===== src/rtl/sync_fifo_prog.sv =====
// Single-clock FIFO with programmable almost-full/almost-empty thresholds, occupancy count
// and sticky overflow/underflow flags. Define SYNC_FIFO_FWFT_EN for first-word-fall-through reads.
module sync_fifo_prog #(
  parameter int unsigned DATA_W = 8,
  parameter int unsigned DEPTH  = 16,
  parameter int unsigned CNT_W  = $clog2(DEPTH) + 1
) (
  input  logic              clk,
  input  logic              rstn,
  input  logic              i_wren,
  input  logic [DATA_W-1:0] i_wrdata,
  input  logic              i_rden,
  input  logic [CNT_W-1:0]  i_alm_full_th,
  input  logic [CNT_W-1:0]  i_alm_empty_th,
  input  logic              i_clr_err,
  output logic [DATA_W-1:0] o_rddata,
  output logic              o_empty,
  output logic              o_alm_empty,
  output logic              o_full,
  output logic              o_alm_full,
  output logic [CNT_W-1:0]  o_count,
  output logic              o_overflow,
  output logic              o_underflow
);

  localparam int unsigned PTR_W = $clog2(DEPTH);

  logic [DATA_W-1:0] mem [DEPTH];
  logic [PTR_W-1:0]  wr_ptr;
  logic [PTR_W-1:0]  rd_ptr;
  logic [CNT_W-1:0]  count;
  logic [CNT_W-1:0]  count_nxt;
  logic              wr_acc;
  logic              rd_acc;

  // Acceptance looks only at the registered flags, so full+rd+wr pops only and empty+rd+wr pushes only.
  always_comb begin
    wr_acc    = i_wren & ~o_full;
    rd_acc    = i_rden & ~o_empty;
    count_nxt = count;
    case ({wr_acc, rd_acc})
      2'b10:   count_nxt = count + CNT_W'(1);
      2'b01:   count_nxt = count - CNT_W'(1);
      default: count_nxt = count;
    endcase
  end

  always_ff @(posedge clk) begin
    if (!rstn) begin
      wr_ptr      <= '0;
      rd_ptr      <= '0;
      count       <= '0;
      o_empty     <= 1'b1;
      o_alm_empty <= 1'b1;
      o_full      <= 1'b0;
      o_alm_full  <= 1'b0;
      o_overflow  <= 1'b0;
      o_underflow <= 1'b0;
    end else begin
      if (wr_acc) wr_ptr <= wr_ptr + PTR_W'(1);
      if (rd_acc) rd_ptr <= rd_ptr + PTR_W'(1);
      count       <= count_nxt;
      o_empty     <= (count_nxt == '0);
      o_full      <= (count_nxt == CNT_W'(DEPTH));
      o_alm_empty <= (count_nxt <= i_alm_empty_th);
      o_alm_full  <= (count_nxt >= i_alm_full_th);
      // A new error event outranks a clear in the same cycle.
      if (i_wren && o_full)       o_overflow  <= 1'b1;
      else if (i_clr_err)         o_overflow  <= 1'b0;
      if (i_rden && o_empty)      o_underflow <= 1'b1;
      else if (i_clr_err)         o_underflow <= 1'b0;
    end
  end

  // Storage is not reset; pointers returning to zero make old contents unreachable.
  always_ff @(posedge clk) begin
    if (rstn && wr_acc) mem[wr_ptr] <= i_wrdata;
  end

  assign o_count = count;

`ifdef SYNC_FIFO_FWFT_EN
  assign o_rddata = o_empty ? '0 : mem[rd_ptr];
`else
  logic [DATA_W-1:0] rddata_q;

  always_ff @(posedge clk) begin
    if (!rstn)       rddata_q <= '0;
    else if (rd_acc) rddata_q <= mem[rd_ptr];
  end

  assign o_rddata = rddata_q;
`endif

endmodule


===== config.mk =====
export PLATFORM = ihp-sg13g2
export DESIGN_NAME = sync_fifo_prog
export DESIGN_NICKNAME = d
export VERILOG_FILES = /design/src/rtl/sync_fifo_prog.sv
export SDC_FILE = /design/constraint.sdc
export NUM_CORES = 1
export LEC_CHECK = 0
export CAP_MARGIN = 20
export CORE_MARGIN = 30
export CORE_UTILIZATION = 45
export DETAILED_ROUTE_END_ITERATION = 8
export DONT_BUFFER_PORTS = 1
export GPL_ROUTABILITY_DRIVEN = 0
export PLACE_DENSITY = 0.72
export SYNTH_ARGS = -nofsm -noshare
export SYNTH_HDL_FRONTEND = slang
export SYNTH_SLANG_ARGS = --single-unit

===== constraint.sdc =====
create_clock -name clk -period 1.3 [get_ports clk]
set_clock_uncertainty 0.05 [all_clocks]
set_input_delay 0.13 -clock clk [delete_from_list [all_inputs] [get_ports clk]]
set_output_delay 0.13 -clock clk [all_outputs]
set_load 0.02 [all_outputs]

# Word-level counts from Yosys, hierarchy flattened
# Memory sizes are Yosys's and may differ from the RTL's. A register that Yosys moved wholly into a read port is not among the register bits.
# Index checks and enable logic that the tools add are counted.
dict set report totals {
  ramBits 128
  mem_count 1
  output_inout_bits 19
  register_bits 19
}
# memory words width rd rd_clocked_by_memory_dff wr line
set mem_list {}
lappend mem_list {mem 16 8 1 1 1 28} ;# logic [DATA_W-1:0] mem [DEPTH];
dict set report op_classes {
  n_eq_ne 3
  n_reduce_logical 7
  mux 6
  n_lt_le_gt_ge 2
  bitwise_logic 4
  n_addsub 4
}
# cell count
set ops {}
lappend ops {{$pmux W5 S2} 1}
lappend ops {{$add A4 B1 Y4 const B} 2}
lappend ops {{$add A5 B1 Y5 const B} 1}
lappend ops {{$eq A5 B5 Y1 const B} 1}
lappend ops {{$ge A5 B5 Y1} 1}
lappend ops {{$le A5 B5 Y1} 1}
lappend ops {{$logic_not A5 Y1} 1}
lappend ops {{$mux W1} 5}
lappend ops {{$sub A5 B1 Y5 const B} 1}
lappend ops {{$reduce_bool A2 Y1} 2}
lappend ops {{$logic_and A1 B1 Y1} 3}
lappend ops {{$and A1 B1 Y1} 2}
lappend ops {{$eq A2 B1 Y1 const B} 1}
lappend ops {{$eq A2 B2 Y1 const B} 1}
lappend ops {{$not A1 Y1} 2}
lappend ops {{$logic_not A1 Y1} 1}

# Longest topological paths before layout
# Gate-level depths: netlist (run 1).
dict set report logic_depth {
  ltp_word 5
  mapped_depth 9
}

# Least setup slack after synthesis (run 1)
# Ideal clock, no wire load.
dict set report synth_path {
  path_type {register to register}
  from {register o_empty}
  to {register o_alm_empty}
  stages_incl_launch_ff 9
  arrival_time_ns 1.104
  period_less_slack_ns 1.293
  setup_time_ns 0.139
  required_ns 1.111
  n_path_buf 1
  slack_ns 0.007
  cell_sequence {dfrbpq_1 -> nand2b_1 -> buf_2 -> nor3_2 -> a22oi_1 -> xor2_1 -> a221oi_1 -> or2_1 -> a221oi_1}
}
dict set report synth_between {
  elab_chain_len 5
  word_cells_on_any_way 6
  cone_classes {order compare (1); eq/ne (2); mux (1); bitwise (2)}
}
# element line
set synth_rtl {}
lappend synth_rtl {{start, declared} 17} ;# output logic o_empty,
lappend synth_rtl {{start signal, assigned} 63} ;# o_empty <= (count_nxt == '0);
lappend synth_rtl {{$not A1 Y1 *} 39} ;# rd_acc = i_rden & ~o_empty;
lappend synth_rtl {{$and A1 B1 Y1 *} 39}
lappend synth_rtl {{$eq A2 B1 Y1 or $eq A2 B2 Y1 (tied branches)} 41} ;# case ({wr_acc, rd_acc})
lappend synth_rtl {{$pmux W5 S2 *} 41}
lappend synth_rtl {{$le A5 B5 Y1 *} 65} ;# o_alm_empty <= (count_nxt <= i_alm_empty_th);
lappend synth_rtl {{end signal, assigned} 65}
lappend synth_rtl {{end, declared} 18} ;# output logic o_alm_empty,
# Every way passes the cells marked *; elsewhere a longest branch is shown, timed or not.
# A chain may end at the register's enable or synchronous reset.

# Final worst setup path (run 1)
dict set report layout_path {
  from {register o_full}
  to {register o_alm_empty}
}
dict set report layout_between {
  elab_chain_len 5
  word_cells_on_any_way 6
  cone_classes {order compare (1); eq/ne (2); mux (1); bitwise (2)}
}
# element line
set layout_rtl {}
lappend layout_rtl {{start, declared} 19} ;# output logic o_full,
lappend layout_rtl {{start signal, assigned} 64} ;# o_full <= (count_nxt == CNT_W'(DEPTH));
lappend layout_rtl {{$not A1 Y1 *} 38} ;# wr_acc = i_wren & ~o_full;
lappend layout_rtl {{$and A1 B1 Y1 *} 38}
lappend layout_rtl {{$eq A2 B1 Y1 or $eq A2 B2 Y1 (tied branches)} 41}
lappend layout_rtl {{$pmux W5 S2 *} 41}
lappend layout_rtl {{$le A5 B5 Y1 *} 65}
# Marks and branches as above.

==> results of run 1 <==
==> power by group through the flow <==
| stage | Sequential (uW) | Clock (uW) | Combinational, uW |
|---|---|---|---|
| 2_1_floorplan | 7280 | 0 | 1030 |
| 3_3_place_gp | 7330 | 0 | 1230 |
| 3_5_place_dp | 7350 | 0 | 1260 |
| 4_1_cts | 7300 | 5300 | 1360 |
| 5_1_grt | 7340 | 5520 | 1520 |
| 6_report | 7300 | 5270 | 1410 |
==> Yosys cell counts, drive strengths merged (8+ instances only) <==
cell type    n  area (um^2)
nor2b        8         79.8
inv          9         49.0
nor3         8         79.8
buf         57          506
mux2       128         2320
xor2         8          116
nand2       30          218
nor2        33          247
nand4        9         98.0
mux4        40         1520
dfrbpq     155         7590
a21oi       14          127
==> stage by stage <==
step | hold slack (ps) | setup WS, ps | instance area (um^2)
floorplan | 208 | 6.90 | 14600
global placement | 177 | -52.2 | 14800
detailed placement | 179 | -85.0 | 14800
CTS | -221 | -12.7 | 16700
global route | 23.4 | -106 | 17000
finish | 11.7 | 16.0 | 17000
==> per-layer routing <==
| layer | GRT usage, % | wire (um) |
|---|---|---|
| Metal3 | 9.37 | 11100 |
| Metal4 | 0 | 602 |
| Metal5 | 0 | 0 |
| Metal2 | 14.6 | 12800 |
==> path summary, 6_finish.rpt <==
| kind | endpoint | slack (ps) | cells past startpoint |
|---|---|---|---|
| min | o_count[2]$_SDFF_PN0_ | 10 | 3 |
| max reg2reg | o_alm_empty$_SDFF_PN1_ | 20 | 7 |
| max | o_alm_empty$_SDFF_PN1_ | 20 | 7 |
| min reg2reg | mem[9][7]$_DFFE_PP_ | 270 | 1 |
==> worst max-delay path: stages, from the launching register on <==
cell	delay, ps
dfrbpq_2	190
nor2b_2	120
buf_2	150
nor2_1	40
nor4_1	190
a221oi_1	110
or2_1	140
a221oi_1	150
==> final cells by class <==
class | count | area, um^2 | area share (%)
Timing Repair Buffer | 107 | 1330 | 7.83
Clock inverter | 5 | 27.2 | 0.160
Multi-Input combinational cell | 325 | 5390 | 31.7
Tie cell | 155 | 1120 | 6.60
Clock buffer | 49 | 1500 | 8.83
Inverter | 9 | 49.0 | 0.288
Sequential cell | 155 | 7600 | 44.6
==> registers in the layout, summed over array words and instances, names as in the netlist, 4 cells and up <==
register	flops
mem	128
o_rddata	8
o_count	5
rd_ptr	4
wr_ptr	4
==> kinds of logic (layout without fill, tap and decap cells) <==
family	Yosys count	after routing
other	1	155
AND/OR/NAND/NOR	114	114
XOR/XNOR	13	13
multiplexers	168	168
buffers and inverters	66	170
AO/OA/AOI/OAI	30	30
flip-flops	155	155
==> repair_timing <==
item	4_1_cts	5_1_grt
pin swaps	5	11
gates cloned	0	0
gates resized for setup	9	33
endpoints found under the setup margin	85	105
hold buffers	16	4
setup buffers	5	4
hold endpoints to repair	136	4
==> impl_metrics.env, run 1 <==
export IMPL_n_antenna_cell=0
export IMPL_coreArea_um2=29400
export IMPL_ys_flop_type="dfrbpq_1"
export IMPL_cts_buffers=49
export IMPL_path_class="register to register"
export IMPL_p_clk_share_pct=37.7
export IMPL_synth_seq_area_share_pct=56.3
export IMPL_cts_root_buf="buf_8"
export IMPL_power_share_switching_pct=17.3
export IMPL_antenna_found_initial=0
export IMPL_min_delay_path_class="input port to register"
export IMPL_firstDrtPassIters=4
export IMPL_slew_headroom_pct=90.7
export IMPL_hold_violations=0
export IMPL_row_count=45
export IMPL_start_util_pct=45.9
export IMPL_cp_arrival_ps=1460
export IMPL_boundaryPins=42
export IMPL_syn_area_um2=13500
export IMPL_slew_viol_final=0
export IMPL_via_per_inst=5.97
export IMPL_power_leakage_uw=0.907
export IMPL_worstSetupStartpoint="o_full$_SDFF_PN0_"
export IMPL_synth_simple_gate_area_share_pct=7.32
export IMPL_grt_overflow=0
export IMPL_grt_pass1_wl_um=36400
export IMPL_timing_setup_tns_ps=0
export IMPL_avgSynthCellArea_um2=24.6
export IMPL_n_fill_cell=1419
export IMPL_required_ps=1480
export IMPL_syn_to_final_growth_pct=26.3
export IMPL_power_density_nw_per_um2=821
export IMPL_synth_compound_area_share_pct=2.26
export IMPL_synth_comb_area_leader="multiplexers"
export IMPL_layout_nets=825
export IMPL_avgRoutedWirePerCell_um=30.4
export IMPL_ant_nets=0
export IMPL_layout_commonest_cell="tiehi"
export IMPL_grt_max_degree=17
export IMPL_max_cap_violations=0
export IMPL_die_w_um=233
export IMPL_nWellTaps=0
export IMPL_yosysUniqueCellTypes=32
export IMPL_die_area_um2=54300
export IMPL_internal_power_uw=11600
export IMPL_hold_path_startpoint="rstn"
export IMPL_finalWirelength_um=24500
export IMPL_failed_checks="max-fanout violations"
export IMPL_fmax_mhz=779
export IMPL_hpwlAfterDp_um=17500
export IMPL_sequentialPowerShare_pct=52.2
export IMPL_worst_setup_path_end_kind="register"
export IMPL_start_kind="register"
export IMPL_worst_pin_slew_ps=232
export IMPL_p_comb_share_pct=10.1
export IMPL_synth_xor_area_share_pct=1.40
export IMPL_grt_pass1_vias=5096
export IMPL_drv_fanout=1
export IMPL_total_power_uw=14000
export IMPL_htreeDepth=5
export IMPL_port_buffers=0
export IMPL_clockBufferDepth=3
export IMPL_rsz0062_at_grt="yes"
export IMPL_rr_startpoint="o_full$_SDFF_PN0_"
export IMPL_synthMuxAreaShare_pct=28.5
export IMPL_cts_tree="built"
export IMPL_post_route_period_util_pct=98.8
export IMPL_syn_inst=547
export IMPL_final_cell_mix="tiehi (155), dfrbpq_1 (151), mux2_1 (128)"
export IMPL_ir_drop_uv=10500
export IMPL_drtIter0Drc=211
export IMPL_path_max_fanout=7
export IMPL_cts_sinks=155
export IMPL_drc=0
export IMPL_yosysWarnings=1
export IMPL_drive_above_1_share_pct=14.5
export IMPL_path_clk_slew_ps=30
export IMPL_via_count=4808
export IMPL_fin_cells=805
export IMPL_p_sw_uw=2420
export IMPL_grtUsageTotal_pct=5.84
export IMPL_outcome="complete, but fails checks"
export IMPL_fin_util_pct=57.9
export IMPL_post_route_min_period_ps=1280
export IMPL_clk_latency_ps=370
export IMPL_final_setup_viol_count=0
export IMPL_synth_seq_cells=155
export IMPL_die_h_um=233
export IMPL_placed_cells=706
No activity file was read; power rests on OpenSTA's default activity.
==> run 2: changes to the inputs <==
SETUP_SLACK_MARGIN = 0.15   (was default)
==> impl_metrics.env, run 2 (synthesized netlist as in run 1, its figures left out) <==
export IMPL_hold_path_startpoint="rstn"
export IMPL_ant_nets=0
export IMPL_largest_reg_flops=128
export IMPL_slew_viol_final=0
export IMPL_clk_latency_ps=380
export IMPL_highest_layer="Metal4"
export IMPL_slew_headroom_pct=90.1
export IMPL_die_w_um=233
export IMPL_firstDrtPassIters=4
export IMPL_path_clk_slew_ps=30
export IMPL_grt_pass1_wl_um=38500
export IMPL_reg2reg_depth=9
export IMPL_grt_overflow=0
export IMPL_max_cap_violations=0
export IMPL_power_density_nw_per_um2=809
export IMPL_path_max_fanout=6
export IMPL_row_count=45
export IMPL_placed_cells=704
export IMPL_final_setup_worst_slack_ps=-6.60
export IMPL_clockBufferDepth=3
export IMPL_post_route_min_period_ps=1310
export IMPL_cp_arrival_ps=1500
export IMPL_path_class="register to register"
export IMPL_cts_tree="built"
export IMPL_regMostFlops="mem"
export IMPL_cts_sinks=155
export IMPL_ctsHoldBuffers=18
export IMPL_htreeDepth=5
export IMPL_drtIter0Drc=280
export IMPL_worst_pin_slew_ps=249
export IMPL_via_count=4873
export IMPL_route_metal3_wl_um=11600
export IMPL_min_delay_path_class="input port to register"
export IMPL_fin_cells=817
export IMPL_failed_checks="negative hold slack, max-fanout violations, negative setup slack"
export IMPL_die_h_um=233
export IMPL_finalWirelength_um=26000
export IMPL_drc=0
export IMPL_r2r_slack_ps=-7
export IMPL_required_ps=1490
export IMPL_dp_slack_ps=-69.7
export IMPL_hold_path_depth=1
export IMPL_syn_to_final_growth_pct=29.6
export IMPL_n_fill_cell=1411
export IMPL_worst_setup_path_end_kind="register"
export IMPL_port_buffers=0
export IMPL_drv_fanout=1
export IMPL_grtUsageTotal_pct=6.31
export IMPL_start_util_pct=45.9
export IMPL_grt_pass1_vias=5141
export IMPL_antenna_found_initial=0
export IMPL_worstSetupStartpoint="o_empty$_SDFF_PN1_"
export IMPL_coreArea_um2=29400
export IMPL_cts_root_buf="buf_8"
export IMPL_die_area_um2=54300
export IMPL_final_cell_mix="tiehi (155), dfrbpq_1 (150), mux2_1 (128)"
export IMPL_boundaryPins=42
export IMPL_via_per_inst=5.96
export IMPL_rr_startpoint="o_empty$_SDFF_PN1_"
export IMPL_nWellTaps=0
export IMPL_ir_drop_uv=13000
export IMPL_routed_wl_metal4_um=665
export IMPL_hpwlAfterDp_um=17400
export IMPL_cts_buffers=49
export IMPL_metal2Wirelength_um=13700
export IMPL_n_antenna_cell=0
export IMPL_fmax_mhz=765
export IMPL_outcome="complete, but fails checks"
export IMPL_post_route_period_util_pct=101
export IMPL_timing_setup_tns_ps=-6.60
export IMPL_layout_nets=836
export IMPL_drive_above_1_share_pct=18.0
export IMPL_final_setup_viol_count=1
export IMPL_power_leakage_uw=0.883
export IMPL_start_kind="register"
export IMPL_grt_max_degree=17
export IMPL_total_power_uw=14100
export IMPL_rsz0062_at_grt="yes"
export IMPL_avgRoutedWirePerCell_um=31.8
export IMPL_whs_ps=-208
export IMPL_hold_violations=4
export IMPL_layout_commonest_cell="tiehi"
[run 2: cell types whose count changed in the layout (fill, tap and decap cells not counted), moves of 7 or more]
cell / previous run / this run
buf_1: 46 / 61
nand2_1: 26 / 17
nand2_2: 4 / 13
a21oi_1: 14 / 6
a21oi_2: 0 / 8
buf_4: 10 / 2
buf_8: 50 / 57
[run 2: cell type report]
class / instances / area, um^2 / area share [%]
clock buffer: 50 / 1510 / 8.65
timing repair buffer: 118 / 1630 / 9.34
inverter: 9 / 52.6 / 0.301
clock inverter: 5 / 27.2 / 0.156
sequential: 155 / 7600 / 43.5
multi-input combinational: 325 / 5520 / 31.6
tie: 155 / 1120 / 6.44
[run 2: final timing paths]
path	end
hold / removal	o_alm_empty$_SDFF_PN1_
setup reg to reg	o_alm_full$_SDFF_PN0_
hold reg to reg	mem[2][3]$_DFFE_PP_
setup / recovery	o_alm_full$_SDFF_PN0_
[run 2: power by group]
group	internal (uW)	total (uW)	switching [uW]
combinational	886	1510	628
clock	3670	5310	1640
sequential	7090	7300	211
total	11600	14100	2480
[run 2: layer usage]
metal | vias to the layer above | track usage, %
Metal5 | - | 0
Metal2 | 2251 | 15.4
Metal3 | 102 | 10.2
Metal4 | 0 | 0.128
Metal1 | 2520 | -
[run 2: through the flow]
| step | utilization [%] | cell area [um^2] |
|---|---|---|
| 2_1_floorplan | - | 14800 |
| 3_3_place_gp | 51.0 | 15000 |
| 3_5_place_dp | 51.0 | 15000 |
| 4_1_cts | 58.6 | 17200 |
| 5_1_grt | 59.5 | 17500 |
| 6_report | 59.5 | 17500 |
[run 2: timing repair]
action,4_1_cts,5_1_grt
pin swaps,16,10
setup buffers,17,7
hold endpoints to repair,139,4
gates resized for setup,51,17
endpoints found under the setup margin,141,145
[run 2: worst max-delay path, stage by stage, from the launching register on]
cell and delay, ps:
dfrbpq_2 190, nand2b_2 130, buf_2 120, nor2_2 100, buf_1 90, nor4_1 50
nor3_1 150, nand3_1 120, a21oi_1 90, a221oi_1 80
==> run 3: changes to the inputs <==
BUFFER_PORTS_ARGS = -buffer_cell sg13g2_buf_2   (was default)
DONT_BUFFER_PORTS = default   (was 1)
PLACE_DENSITY = 0.74   (was 0.72)
==> impl_metrics.env, run 3 (synthesized netlist as in run 1, its figures left out) <==
export IMPL_placed_cells=764
export IMPL_drv_fanout=1
export IMPL_final_setup_viol_count=2
export IMPL_grt_overflow=0
export IMPL_boundaryPins=42
export IMPL_path_class="register to register"
export IMPL_power_density_nw_per_um2=792
export IMPL_grt_pass1_wl_um=38200
export IMPL_post_route_min_period_ps=1320
export IMPL_regMostFlops="mem"
export IMPL_cts_sinks=155
export IMPL_via_count=5069
export IMPL_grtUsageTotal_pct=6.06
export IMPL_htreeDepth=5
export IMPL_n_fill_cell=1330
export IMPL_port_buffers=41
export IMPL_final_cell_mix="tiehi (155), dfrbpq_1 (150), mux2_1 (128)"
export IMPL_worstSetupStartpoint="o_empty$_SDFF_PN1_"
export IMPL_min_delay_path_class="input port to register"
export IMPL_whs_ps=8.33
export IMPL_die_h_um=233
export IMPL_cts_buffers=49
export IMPL_required_ps=1480
export IMPL_total_power_uw=14200
export IMPL_drive_above_1_share_pct=22.9
export IMPL_max_cap_violations=0
export IMPL_r2r_slack_ps=-20
export IMPL_power_share_switching_pct=17.4
export IMPL_slew_headroom_pct=91.4
export IMPL_nWellTaps=0
export IMPL_rsz0062_at_grt="yes"
export IMPL_n_antenna_cell=0
export IMPL_rr_startpoint="o_empty$_SDFF_PN1_"
export IMPL_start_util_pct=45.9
export IMPL_row_count=45
export IMPL_outcome="complete, but fails checks"
export IMPL_die_area_um2=54300
export IMPL_drc=0
export IMPL_p_sw_uw=2480
export IMPL_p_clk_share_pct=37.0
export IMPL_cp_endpoint="o_alm_full$_SDFF_PN0_"
export IMPL_p_comb_share_pct=11.9
export IMPL_die_w_um=233
export IMPL_hpwlAfterDp_um=18100
export IMPL_largest_reg_flops=128
export IMPL_reg2reg_depth=10
export IMPL_grt_max_degree=17
export IMPL_ir_drop_uv=7420
export IMPL_antenna_found_initial=0
export IMPL_layout_nets=880
export IMPL_fin_area_um2=18000
export IMPL_cp_arrival_ps=1500
export IMPL_worst_pin_slew_ps=215
export IMPL_slew_viol_final=0
export IMPL_path_max_fanout=4
export IMPL_dpl_cell_area_um2=15400
export IMPL_ant_nets=0
export IMPL_start_kind="register"
export IMPL_power_leakage_uw=0.874
export IMPL_fmax_mhz=758
export IMPL_syn_to_final_growth_pct=33.3
export IMPL_avgRoutedWirePerCell_um=28.8
export IMPL_internal_power_uw=11800
export IMPL_final_setup_worst_slack_ps=-19.5
export IMPL_via_per_inst=5.89
export IMPL_finalWirelength_um=24800
export IMPL_r2r_end="o_alm_full$_SDFF_PN0_"
export IMPL_post_route_period_util_pct=101
export IMPL_cts_root_buf="buf_8"
export IMPL_sequentialPowerShare_pct=51.1
export IMPL_cts_tree="built"
export IMPL_fin_cells=860
export IMPL_layout_commonest_cell="tiehi"
export IMPL_coreArea_um2=29400
export IMPL_clockBufferDepth=3
export IMPL_grt_pass1_vias=5493
export IMPL_path_clk_slew_ps=20
export IMPL_failed_checks="max-fanout violations, negative setup slack"
export IMPL_timing_setup_tns_ps=-22.2
export IMPL_hold_violations=0
export IMPL_worst_setup_path_end_kind="register"
export IMPL_clk_latency_ps=370
export IMPL_drtIter0Drc=285
export IMPL_firstDrtPassIters=5
## run 3: timing repair
action	CTS	global route
setup buffers	17	11
resized for setup	48	38
hold buffers	13	1
cloned	0	0
endpoints found under the hold margin	29	1
pin swaps	13	13
setup endpoints to repair	141	143
## run 3: power by group through the flow
stage | clock network [uW] | logic [uW] | registers, uW
finish | 5260 | 1700 | 7270
global route | 5520 | 1820 | 7310
detailed placement | 0 | 1390 | 7320
global placement | 0 | 1360 | 7300
CTS | 5310 | 1570 | 7270
floorplan | 0 | 1060 | 7280
## run 3: cell type report
type / count / area, um^2 / share of cell area, %
repair buffers: 162 / 2130 / 11.8
clock inverters: 5 / 27.2 / 0.151
inverters: 9 / 49.0 / 0.273
clock buffers: 49 / 1500 / 8.37
multi-input cells: 325 / 5530 / 30.8
flip-flops and latches: 155 / 7600 / 42.3
tie cells: 155 / 1120 / 6.26
## run 3: how the worst min path moves through the flow
stage / slack [ps] / end / startpoint / cells past startpoint
floorplan: 210 / o_overflow$_SDFFE_PN0P_ / i_wren / 2
global placement: 240 / o_rddata[7]$_SDFFE_PN0P_ / o_rddata[7]$_SDFFE_PN0P_ / 2
detailed placement: 240 / o_rddata[7]$_SDFFE_PN0P_ / o_rddata[7]$_SDFFE_PN0P_ / 2
CTS: -30 / o_alm_full$_SDFF_PN0_ / i_alm_full_th[4] / 4
global route: -20 / o_alm_full$_SDFF_PN0_ / i_alm_full_th[4] / 4
finish: 8 / o_alm_full$_SDFF_PN0_ / i_alm_full_th[4] / 4
## run 3: stage by stage
stage                     worst slack, ps  util [%]
after floorplan                      45.5         -
after global placement              -35.4      52.4
after detailed placement            -53.8      52.4
after CTS                            24.1      60.0
after global routing                 -116      61.1
final                               -19.5      61.1
## run 3: critical path, cell delays in order, from the launching register on
cell and delay (ps):
dfrbpq_2 190, buf_8 80, nor2b_2 80, buf_1 110, buf_8 80, buf_1 80
nand4_1 130, nand4_1 100, nand3_1 100, a21oi_1 100, a221oi_1 100
## run 3: layer usage
metal   track usage, %  vias to the layer above  wire, um
Metal5               0                        -         0
Metal4          0.0400                        0       691
Metal3            9.69                      127     10800
Metal2            15.1                     2334     13300
Metal1               -                     2608         -
